File: src/rtl/alu_sequencer.sv
// Multi-cycle control FSM for a simple register-file/ALU datapath.
// Decodes the instruction held in IR and sequences the datapath strobes for MOV and ALU ops.
module alu_sequencer (
    input  logic        clk,
    input  logic        reset,
    input  logic        s,
    input  logic        load,
    input  logic [15:0] in,
    output logic        w,
    output logic [2:0]  readnum,
    output logic [2:0]  writenum,
    output logic        write,
    output logic        loada,
    output logic        loadb,
    output logic        loadc,
    output logic        loads,
    output logic        asel,
    output logic        bsel,
    output logic [1:0]  vsel,
    output logic [1:0]  ALUop,
    output logic [1:0]  shift,
    output logic [15:0] sximm8
);

    typedef enum logic [2:0] {
        ST_WAIT      = 3'd0,
        ST_DECODE    = 3'd1,
        ST_GET_A     = 3'd2,
        ST_GET_B     = 3'd3,
        ST_EXEC      = 3'd4,
        ST_WRITE_REG = 3'd5,
        ST_WRITE_IMM = 3'd6
    } state_t;

    typedef enum logic [2:0] {
        I_MOVI  = 3'd0,
        I_MOVR  = 3'd1,
        I_ADD   = 3'd2,
        I_CMP   = 3'd3,
        I_AND   = 3'd4,
        I_MVN   = 3'd5,
        I_UNDEF = 3'd6
    } instr_t;

    typedef struct packed {
        logic       w;
        logic [2:0] readnum;
        logic [2:0] writenum;
        logic       write;
        logic       loada;
        logic       loadb;
        logic       loadc;
        logic       loads;
        logic       asel;
        logic       bsel;
        logic [1:0] vsel;
        logic [1:0] aluop;
        logic [1:0] shift;
    } ctrl_t;

    localparam ctrl_t CTRL_IDLE  = ctrl_t'(20'd0);
    localparam ctrl_t CTRL_RESET = ctrl_t'({1'b1, 19'd0});

    state_t      state_r;
    state_t      next_state_s;
    logic [15:0] ir_r;
    logic [15:0] next_ir_s;
    ctrl_t       ctrl_r;

    function automatic instr_t classify(input logic [15:0] ir);
        instr_t k;
        case ({ir[15:13], ir[12:11]})
            5'b110_10: k = I_MOVI;
            5'b110_00: k = I_MOVR;
            5'b101_00: k = I_ADD;
            5'b101_01: k = I_CMP;
            5'b101_10: k = I_AND;
            5'b101_11: k = I_MVN;
            default:   k = I_UNDEF;
        endcase
        return k;
    endfunction

    // Control word that belongs to a given state and instruction word.
    function automatic ctrl_t decode_ctrl(input state_t st, input logic [15:0] ir);
        ctrl_t  c;
        instr_t k;
        c = CTRL_IDLE;
        k = classify(ir);
        case (st)
            ST_WAIT: c.w = 1'b1;
            ST_DECODE: c = CTRL_IDLE;
            ST_GET_A: begin
                c.readnum = ir[10:8];
                c.loada   = 1'b1;
            end
            ST_GET_B: begin
                c.readnum = ir[2:0];
                c.loadb   = 1'b1;
            end
            ST_EXEC: begin
                c.shift = ir[4:3];
                c.bsel  = 1'b0;
                // MOVR passes B through by forcing A to zero and adding.
                if (k == I_MOVR) begin
                    c.asel  = 1'b1;
                    c.aluop = 2'b00;
                end else begin
                    c.asel  = 1'b0;
                    c.aluop = ir[12:11];
                end
                if (k == I_CMP) begin
                    c.loads = 1'b1;
                end else begin
                    c.loadc = 1'b1;
                end
            end
            ST_WRITE_REG: begin
                c.writenum = ir[7:5];
                c.vsel     = 2'b00;
                c.write    = 1'b1;
            end
            ST_WRITE_IMM: begin
                c.writenum = ir[10:8];
                c.vsel     = 2'b10;
                c.write    = 1'b1;
            end
            default: c = CTRL_IDLE;
        endcase
        return c;
    endfunction

    // IR only accepts a new word while the sequencer is idle.
    always_comb begin
        next_ir_s = ir_r;
        if ((state_r == ST_WAIT) && load) begin
            next_ir_s = in;
        end else begin
            next_ir_s = ir_r;
        end
    end

    // Next-state decode; DECODE sees the word captured on the same edge as s.
    always_comb begin
        next_state_s = ST_WAIT;
        case (state_r)
            ST_WAIT: begin
                if (s) begin
                    next_state_s = ST_DECODE;
                end else begin
                    next_state_s = ST_WAIT;
                end
            end
            ST_DECODE: begin
                case (classify(ir_r))
                    I_MOVI:                next_state_s = ST_WRITE_IMM;
                    I_MOVR, I_MVN:         next_state_s = ST_GET_B;
                    I_ADD, I_CMP, I_AND:   next_state_s = ST_GET_A;
                    default:               next_state_s = ST_WAIT;
                endcase
            end
            ST_GET_A: next_state_s = ST_GET_B;
            ST_GET_B: next_state_s = ST_EXEC;
            ST_EXEC: begin
                if (classify(ir_r) == I_CMP) begin
                    next_state_s = ST_WAIT;
                end else begin
                    next_state_s = ST_WRITE_REG;
                end
            end
            ST_WRITE_REG: next_state_s = ST_WAIT;
            ST_WRITE_IMM: next_state_s = ST_WAIT;
            default:      next_state_s = ST_WAIT;
        endcase
    end

    // State, IR and control word; the control word is precomputed from the next state
    // so the outputs are flops yet line up exactly with the state they belong to.
    always_ff @(posedge clk or posedge reset) begin
        if (reset) begin
            state_r <= ST_WAIT;
            ir_r    <= 16'd0;
            ctrl_r  <= CTRL_RESET;
        end else begin
            state_r <= next_state_s;
            ir_r    <= next_ir_s;
            ctrl_r  <= decode_ctrl(next_state_s, next_ir_s);
        end
    end

    assign w        = ctrl_r.w;
    assign readnum  = ctrl_r.readnum;
    assign writenum = ctrl_r.writenum;
    assign write    = ctrl_r.write;
    assign loada    = ctrl_r.loada;
    assign loadb    = ctrl_r.loadb;
    assign loadc    = ctrl_r.loadc;
    assign loads    = ctrl_r.loads;
    assign asel     = ctrl_r.asel;
    assign bsel     = ctrl_r.bsel;
    assign vsel     = ctrl_r.vsel;
    assign ALUop    = ctrl_r.aluop;
    assign shift    = ctrl_r.shift;
    assign sximm8   = {{8{ir_r[7]}}, ir_r[7:0]};

endmodule

File: config.mk
export PLATFORM = ihp-sg13g2
export DESIGN_NAME = alu_sequencer
export DESIGN_NICKNAME = d
export VERILOG_FILES = /design/src/rtl/alu_sequencer.sv
export SDC_FILE = /design/constraint.sdc
export NUM_CORES = 1
export LEC_CHECK = 0
export BUFFER_PORTS_ARGS = -buffer_cell sg13g2_buf_2
export CORE_ASPECT_RATIO = 0.9
export CORE_MARGIN = 25
export CORE_UTILIZATION = 50
export DETAILED_ROUTE_END_ITERATION = 8
export PLACE_DENSITY = 0.81
export SLEW_MARGIN = 10
export SYNTH_ARGS = -nofsm -noshare
export SYNTH_HDL_FRONTEND = slang
export SYNTH_SLANG_ARGS = --single-unit
File: constraint.sdc
create_clock -name clk -period 2.87 [get_ports clk]
set_input_delay 0.4305 -clock clk [delete_from_list [all_inputs] [get_ports clk]]
set_output_delay 0.4305 -clock clk [all_outputs]
set_load 0.05 [all_outputs]
==> results_dict.tcl, run 1 <==
set metrics [dict create \
    fp.dieH_microns 125.2 \
    ys_seq_elements 37 \
    hp-class "flip-flop to flip-flop" \
    relSlewSlack 0.9084 \
    mappedNetlistArea_sq_mm 0.003139 \
    htreeDepth 3 \
    drive_gt1_frac 0.3000 \
    core_sq_mm 0.005964 \
    r2r_start "state_r[2]$_DFF_PP0_" \
    grt.total_usage 0.05163 \
    fin_crit_sh 0.4309 \
    worstHoldPathCells 1 \
    vias 1341 \
    ys_top_cells_by_count "dfrbpq_1 (37), buf_1 (18), inv_1 (15), o21ai_1 (15), and2_1 (11)" \
    dp_hpwl_mm 5.011 \
    drv_fanout 0 \
    ys.warnings.count 1 \
    final_antenna_net_count 0 \
    finClkSkew_ns 0.002516 \
    cp_max_fo 8 \
    wl_per_cell_microns 26.38 \
    routed-wl-metal4_microns 137 \
    wl_metal3_mm 2.939 \
    grt_pass1_vias 1412 \
    cts_tree "built" \
    grt_pass1_wl_mm 9.309 \
    hp-start "ir_r[4]$_DFF_PP0_" \
    synthFlopType "dfrbpq_1" \
    crit_path_end_kind "flip-flop" \
    synth_top_cells_by_area "dfrbpq_1 (58%), o21ai_1 (4.3%), buf_1 (4.2%)" \
    drtIter0Drc 65 \
    post-synth-top-count-cell "dfrbpq_1" \
    cts-resized-gates 0 \
    grt_max_degree 9 \
    clkTransAtPathRegs_ns 0.04 \
    n_tap_cell 0 \
    synth.distinct_cells 29 \
    tns_ns 0 \
    final_core_util 0.6176 \
    postCtsHoldBufs 0 \
    finalHoldViolCount 0 \
    initial_core_util 0.5263 \
    synth_xor_area_frac 0 \
    num_rows 19 \
    viasPerCell 5.830 \
    syn_inst 172 \
    synth_top_area_cell "dfrbpq_1" \
    die_area_sq_mm 0.01671 \
    total_power_w 0.002109 \
    final_nets 249 \
    synth_compound_area_frac 0.1266 \
    drtPass1Iterations 4 \
    drc 0 \
    synth-simple-area-share 0.1636 \
    start_kind "flip-flop" \
    tightest_slew_ns 0.2297 \
    worstReg2RegEnd "loads$_DFF_PP0_" \
    cts_root_buf "buf_4" \
    cts_setup_buffers 0 \
    muxShareOfSynthArea 0.04046 \
    cts_buffer_depth 2 \
    drt-total-wl_mm 6.067 \
    status "finished clean" \
    fill_cells 310 \
    area_growth_pct 17.34 \
    die_w_microns 133.5 \
    cap_violations 0 \
    ir_drop_uv 3932 \
    gp_congestion 0.5720 \
    crit_required_ns 2.97 \
    reg2reg_slack_ns 1.63 \
    worst_ep_arrival_time_ns 1.34 \
    cts_made_buffers 9 \
    n_antenna_cell 0 \
    multiInputGateArea_sq_mm 0.001038 \
    synth_comb_area_leader "simple AND/OR/NAND/NOR gates" \
    cts_num_sinks 37 \
    wl_metal2_mm 2.990 \
    ff2ff_path_depth 6 \
    final-max-slew-violation-count 0 \
    synth_top_area_share 0.5775 \
    grt_overflow 0 \
    rsz0062_at_grt "false" \
    min_to "shift[1]$_DFF_PP0_" \
    setup_viol 0 \
    path_class "flip-flop to flip-flop" \
    max_freq_ghz 0.8086 \
    clk_latency_ns 0.22 \
    numPortBuffers 53 \
    finalCriticalPeriod_ns 1.237 \
    ys_seq_area_frac 0.5775 \
    p_leak_nw 164.6 \
    antenna_found_initial 0 \
    syn_area_per_cell_sq_um 18.25 \
    num_io_pins 56 \
    power_density_mw_per_mm2 572.5 \
    seq_area_sq_mm 0.001813 \
]
sequential cells by signal, summed over array words and instances (netlist names):
name      cells
writenum      3
ALUop         2
asel          1
write         1
loads         1
loadc         1
readnum       3
shift         2
ir_r         16
w             1
loada         1
vsel          1
loadb         1
state_r       3
stage by stage:
step / hold slack [ns] / setup WS (ns) / instances / area, sq um
2_1_floorplan: 0.2624 / 1.589 / 173 / 3146
3_3_place_gp: 0.2797 / 1.547 / 218 / 3536
3_5_place_dp: 0.2817 / 1.530 / 218 / 3536
4_1_cts: 0.2926 / 1.620 / 230 / 3683
5_1_grt: 0.3077 / 1.530 / 230 / 3683
6_report: 0.2883 / 1.633 / 230 / 3683
cell type report:
class | count | area share
Clock buffer | 9 | 0.03547
Clock inverter | 3 | 0.004433
Inverter | 16 | 0.02414
Multi-Input combinational cell | 96 | 0.2818
Sequential cell | 37 | 0.4921
Tie cell | 2 | 0.003941
Timing Repair Buffer | 67 | 0.1581
layout by cell type (no fill, tap or decap), types with 2 or more instances in the layout:
cell type  count
dfrbpq_1      37
nor2_2         2
nor2b_1        3
buf_2         53
a221oi_1       8
inv_1         18
buf_1         14
nand2_1        7
a21oi_1        5
a22oi_1        2
o21ai_1       15
a21o_1         5
nor2b_2        2
nand4_1        5
nand2b_1       4
mux2_1         7
tielo          2
and2_1        11
or2_1          2
nand3_1       10
nor2_1         2
buf_4          9
nand3b_1       2
cell families (layout without fill, tap and decap cells):
logic type,count (synthesis),in the layout
compound gates,36,36
buf+inv,38,95
flops,37,37
mux,7,7
other cells,1,2
simple gates,53,53
how the worst max path moves through the flow:
stage                    startpoint                   end  slack [ns]  cells past startpoint
2_1_floorplan                 reset    ALUop[0]$_DFF_PP0_        1.59                      1
3_3_place_gp                   load  readnum[2]$_DFF_PP0_        1.55                      6
3_5_place_dp                   load  readnum[2]$_DFF_PP0_        1.53                      6
4_1_cts        state_r[2]$_DFF_PP0_       loads$_DFF_PP0_        1.62                      6
5_1_grt        state_r[1]$_DFF_PP0_  readnum[2]$_DFF_PP0_        1.53                      6
6_report       state_r[2]$_DFF_PP0_       loads$_DFF_PP0_        1.63                      6
report_power, final:
part | total, W | internal, W | switching (W)
Clock | 0.000227 | 0.000118 | 0.000110
Combinational | 0.000858 | 0.000278 | 0.000580
Sequential | 0.00102 | 0.000950 | 0.0000740
Total | 0.00211 | 0.00135 | 0.000763
routing by layer:
layer | global-route usage | up-vias | part of all wire
Metal1 | - | 717 | -
Metal2 | 0.1209 | 595 | 0.49
Metal3 | 0.08883 | 29 | 0.48
Metal4 | 0 | 0 | 0.023
Metal5 | 0 | - | 0
worst max-delay path, cell delays in order (launching register included):
cell	delay, ns
dfrbpq_1	0.23
buf_1	0.14
nand2b_1	0.15
nor2_2	0.06
buf_1	0.17
a221oi_1	0.22
and3_1	0.15
Note: power is estimated with default switching activity, not from simulation.
==> run 2: changes to the inputs <==
ABC_AREA = 1   (was unset)
PLACE_DENSITY = 0.82   (was 0.81)
clock period = 1.2 ns   (was 2.87 ns; I/O delays follow)
==> run 2 against run 1 <==
Compared with the run above:
- the run now ends with setup timing unresolved
- power rose by 120%
- sequential share of layout area grew 1.5 points
- combinational power is 99% higher
- clock power up 140%
- synthesized cell count is 2.9% lower
- final cell count up 2.6%
- synthesized area down 6.8%
- hold slack got worse by 0.12 ns
- final area fell by 2.4%
- critical path type unchanged
==> results_dict.tcl, run 2 <==
set metrics [dict create \
    relSlewSlack 0.9095 \
    drv_fanout 0 \
    grt_max_degree 9 \
    post-synth-top-count-cell "dfrbpq_1" \
    viasPerCell 5.089 \
    grt.total_usage 0.04845 \
    violations "setup timing" \
    total_power_w 0.004593 \
    cp-endpoint "loadc$_DFF_PP0_" \
    mappedNetlistArea_sq_mm 0.002927 \
    cp_max_fo 7 \
    wl_metal2_mm 3.063 \
    cap_violations 0 \
    drtIter0Drc 82 \
    synth_top_cells_by_area "dfrbpq_1 (62%), nand2_1 (6.0%), buf_1 (4.5%)" \
    vias 1201 \
    fp.dieH_microns 122.6 \
    cts_buffer_depth 2 \
    reg2reg_slack_ns -0.01 \
    final-max-slew-violation-count 0 \
    wl_per_cell_microns 23.71 \
    dp_hpwl_mm 4.508 \
    internal_power_w 0.003039 \
    final_common_cell "buf_2" \
    crit_path_max_incr_delay_ns 0.19 \
    p_leak_nw 135.4 \
    worst_ep_arrival_time_ns 1.31 \
    r2r_start "state_r[0]$_DFF_PP0_" \
    synth_top_area_cell "dfrbpq_1" \
    seq_power_share 0.508 \
    drtPass1Iterations 4 \
    metal3_usage 0.07346 \
    rsz0062_at_grt "true" \
    cts_root_buf "buf_4" \
    cp_slowest_cell "dfrbpq_2" \
    comb_power_share 0.373 \
    synth.distinct_cells 22 \
    htreeDepth 3 \
    worstReg2RegEnd "loadc$_DFF_PP0_" \
    final_antenna_net_count 0 \
    grt_util_metal2 0.1242 \
    cts_tree "built" \
    cp.depth 8 \
    use_metal4 0.001949 \
    ir_drop_uv 11840 \
    routed-wl-metal4_microns 227 \
    sw_frac_of_total 0.3383 \
    path_class "flip-flop to flip-flop" \
    finClkSkew_ns 0.005403 \
    n_tap_cell 0 \
    top_register "ir_r" \
    path_buf_inv 2 \
    drc 0 \
    ys_seq_area_frac 0.6193 \
    clk_latency_ns 0.22 \
    power_switching_w 0.001554 \
    finalCriticalPeriod_ns 1.214 \
    ys_seq_elements 37 \
    synthFlopType "dfrbpq_1" \
    tns_ns -0.02168 \
    crit_family "simple AND/OR/NAND/NOR gates" \
    hp-class "input pin to flip-flop" \
    die_area_sq_mm 0.01601 \
    grt_pass1_wl_mm 8.510 \
    core_sq_mm 0.005454 \
    largest_reg_flops 16 \
    initial_core_util 0.5366 \
    drt-total-wl_mm 5.595 \
    cts_num_sinks 37 \
    ff2ff_path_depth 8 \
    cts_made_buffers 9 \
    grt_overflow 0 \
    syn_inst 167 \
    grt_pass1_vias 1279 \
    syn_area_per_cell_sq_um 17.52 \
    start_kind "flip-flop" \
    die_w_microns 130.6 \
    n_antenna_cell 0 \
    gp_congestion 0.5099 \
    startpoint "state_r[0]$_DFF_PP0_" \
    p_clk_frac 0.119 \
    area_growth_pct 22.81 \
    antenna_found_initial 0 \
    wl_metal3_mm 2.304 \
    setup_viol 2 \
    most-common-layout-cells "buf_2 (59), dfrbpq_1 (32), inv_1 (25)" \
    power_density_mw_per_mm2 1278 \
    clkTransAtPathRegs_ns 0.04 \
    crit_path_end_kind "flip-flop" \
    final_nets 255 \
    synth_top_area_share 0.6193 \
    ys_top_cells_by_count "dfrbpq_1 (37), nand2_1 (24), inv_1 (22)" \
    num_rows 18 \
    fin_crit_sh 1.012 \
    grt-busiest-layer "Metal2" \
    max_freq_ghz 0.8239 \
    postCtsHoldBufs 0 \
    num_io_pins 56 \
    numPortBuffers 53 \
    finalHoldViolCount 0 \
    cp_cell_sequence "nor2_2 > nand3_1 > buf_8 > o21ai_1 > nand2_1 > nor3_2 > buf_1 > a21oi_1" \
    whs_ns 0.1731 \
    setup_ws_ns -0.01380 \
    status "finished, violations left" \
    drive_gt1_frac 0.3390 \
    tightest_slew_ns 0.2270 \
    final_core_util 0.6590 \
    crit_required_ns 1.30 \
    ys.warnings.count 1 \
]
[run 2: cell types whose count changed in the layout (fill, tap and decap cells not counted), moves of 6 or more]
cell      before  now
nand2_1        7   24
and2_1        11    2
a221oi_1       8    0
inv_1         18   25
buf_2         53   59
nor2_1         2    8
[run 2: kinds of logic after synthesis]
logic type	after synthesis	share of synthesized area
multiplexers	6	0.03720
flip-flops	37	0.6193
buffers and inverters	43	0.1017
other	1	0.002480
AND/OR/NAND/NOR	66	0.1959
AO/OA/AOI/OAI	14	0.04340
[run 2: area by class of cell]
class / instances / area, sq um
Multi-Input combinational cell: 86 / 809.2
Clock buffer: 9 / 130.6
Fill cell: 288 / 1860
Timing Repair Buffer: 77 / 682.2
Sequential cell: 37 / 1822
Clock inverter: 3 / 16.33
Tie cell: 2 / 14.52
Inverter: 22 / 119.8
[run 2: per-layer routing]
layer	vias up	share of wire
Metal1	669	-
Metal2	499	0.55
Metal3	33	0.41
Metal4	0	0.041
Metal5	-	0
[run 2: worst min path at each step]
stage,startpoint,to,slack [ns],cells after the start
2_1_floorplan,ir_r[5]$_DFF_PP0_,ir_r[5]$_DFF_PP0_,0.31,1
3_3_place_gp,ir_r[1]$_DFF_PP0_,ir_r[1]$_DFF_PP0_,0.32,1
3_5_place_dp,ir_r[6]$_DFF_PP0_,ir_r[6]$_DFF_PP0_,0.33,1
4_1_cts,in[5],ir_r[5]$_DFF_PP0_,0.16,2
5_1_grt,in[6],ir_r[6]$_DFF_PP0_,0.15,2
6_report,in[0],ir_r[0]$_DFF_PP0_,0.17,2
[run 2: what timing repair did]
| action | CTS | global route |
|---|---|---|
| setup endpoints to repair | 0 | 10 |
| gates resized for setup | 0 | 8 |
| setup buffers | 0 | 9 |
[run 2: power groups by stage]
stage,logic (W),clock network [W],registers (W)
floorplan,0.00119,0,0.00242
global placement,0.00164,0,0.00233
CTS,0.00167,0.000564,0.00232
global route,0.00187,0.000614,0.00236
detailed placement,0.00166,0,0.00234
finish,0.00171,0.000546,0.00233
[run 2: per-stage QoR]
step / cells / setup WS (ns) / cell area, sq um
2_1_floorplan: 168 / 0.1691 / 2934
3_3_place_gp: 215 / 0.1177 / 3368
3_5_place_dp: 215 / 0.06618 / 3368
4_1_cts: 227 / 0.04898 / 3514
5_1_grt: 236 / -0.1193 / 3594
6_report: 236 / -0.01380 / 3594
[run 2: worst register-to-register path: cells and delay by family, from the launching register on]
family / cells / stage delay, ns
flops: 1 / 0.19
buf+inv: 2 / 0.21
compound gates: 2 / 0.22
simple gates: 4 / 0.47
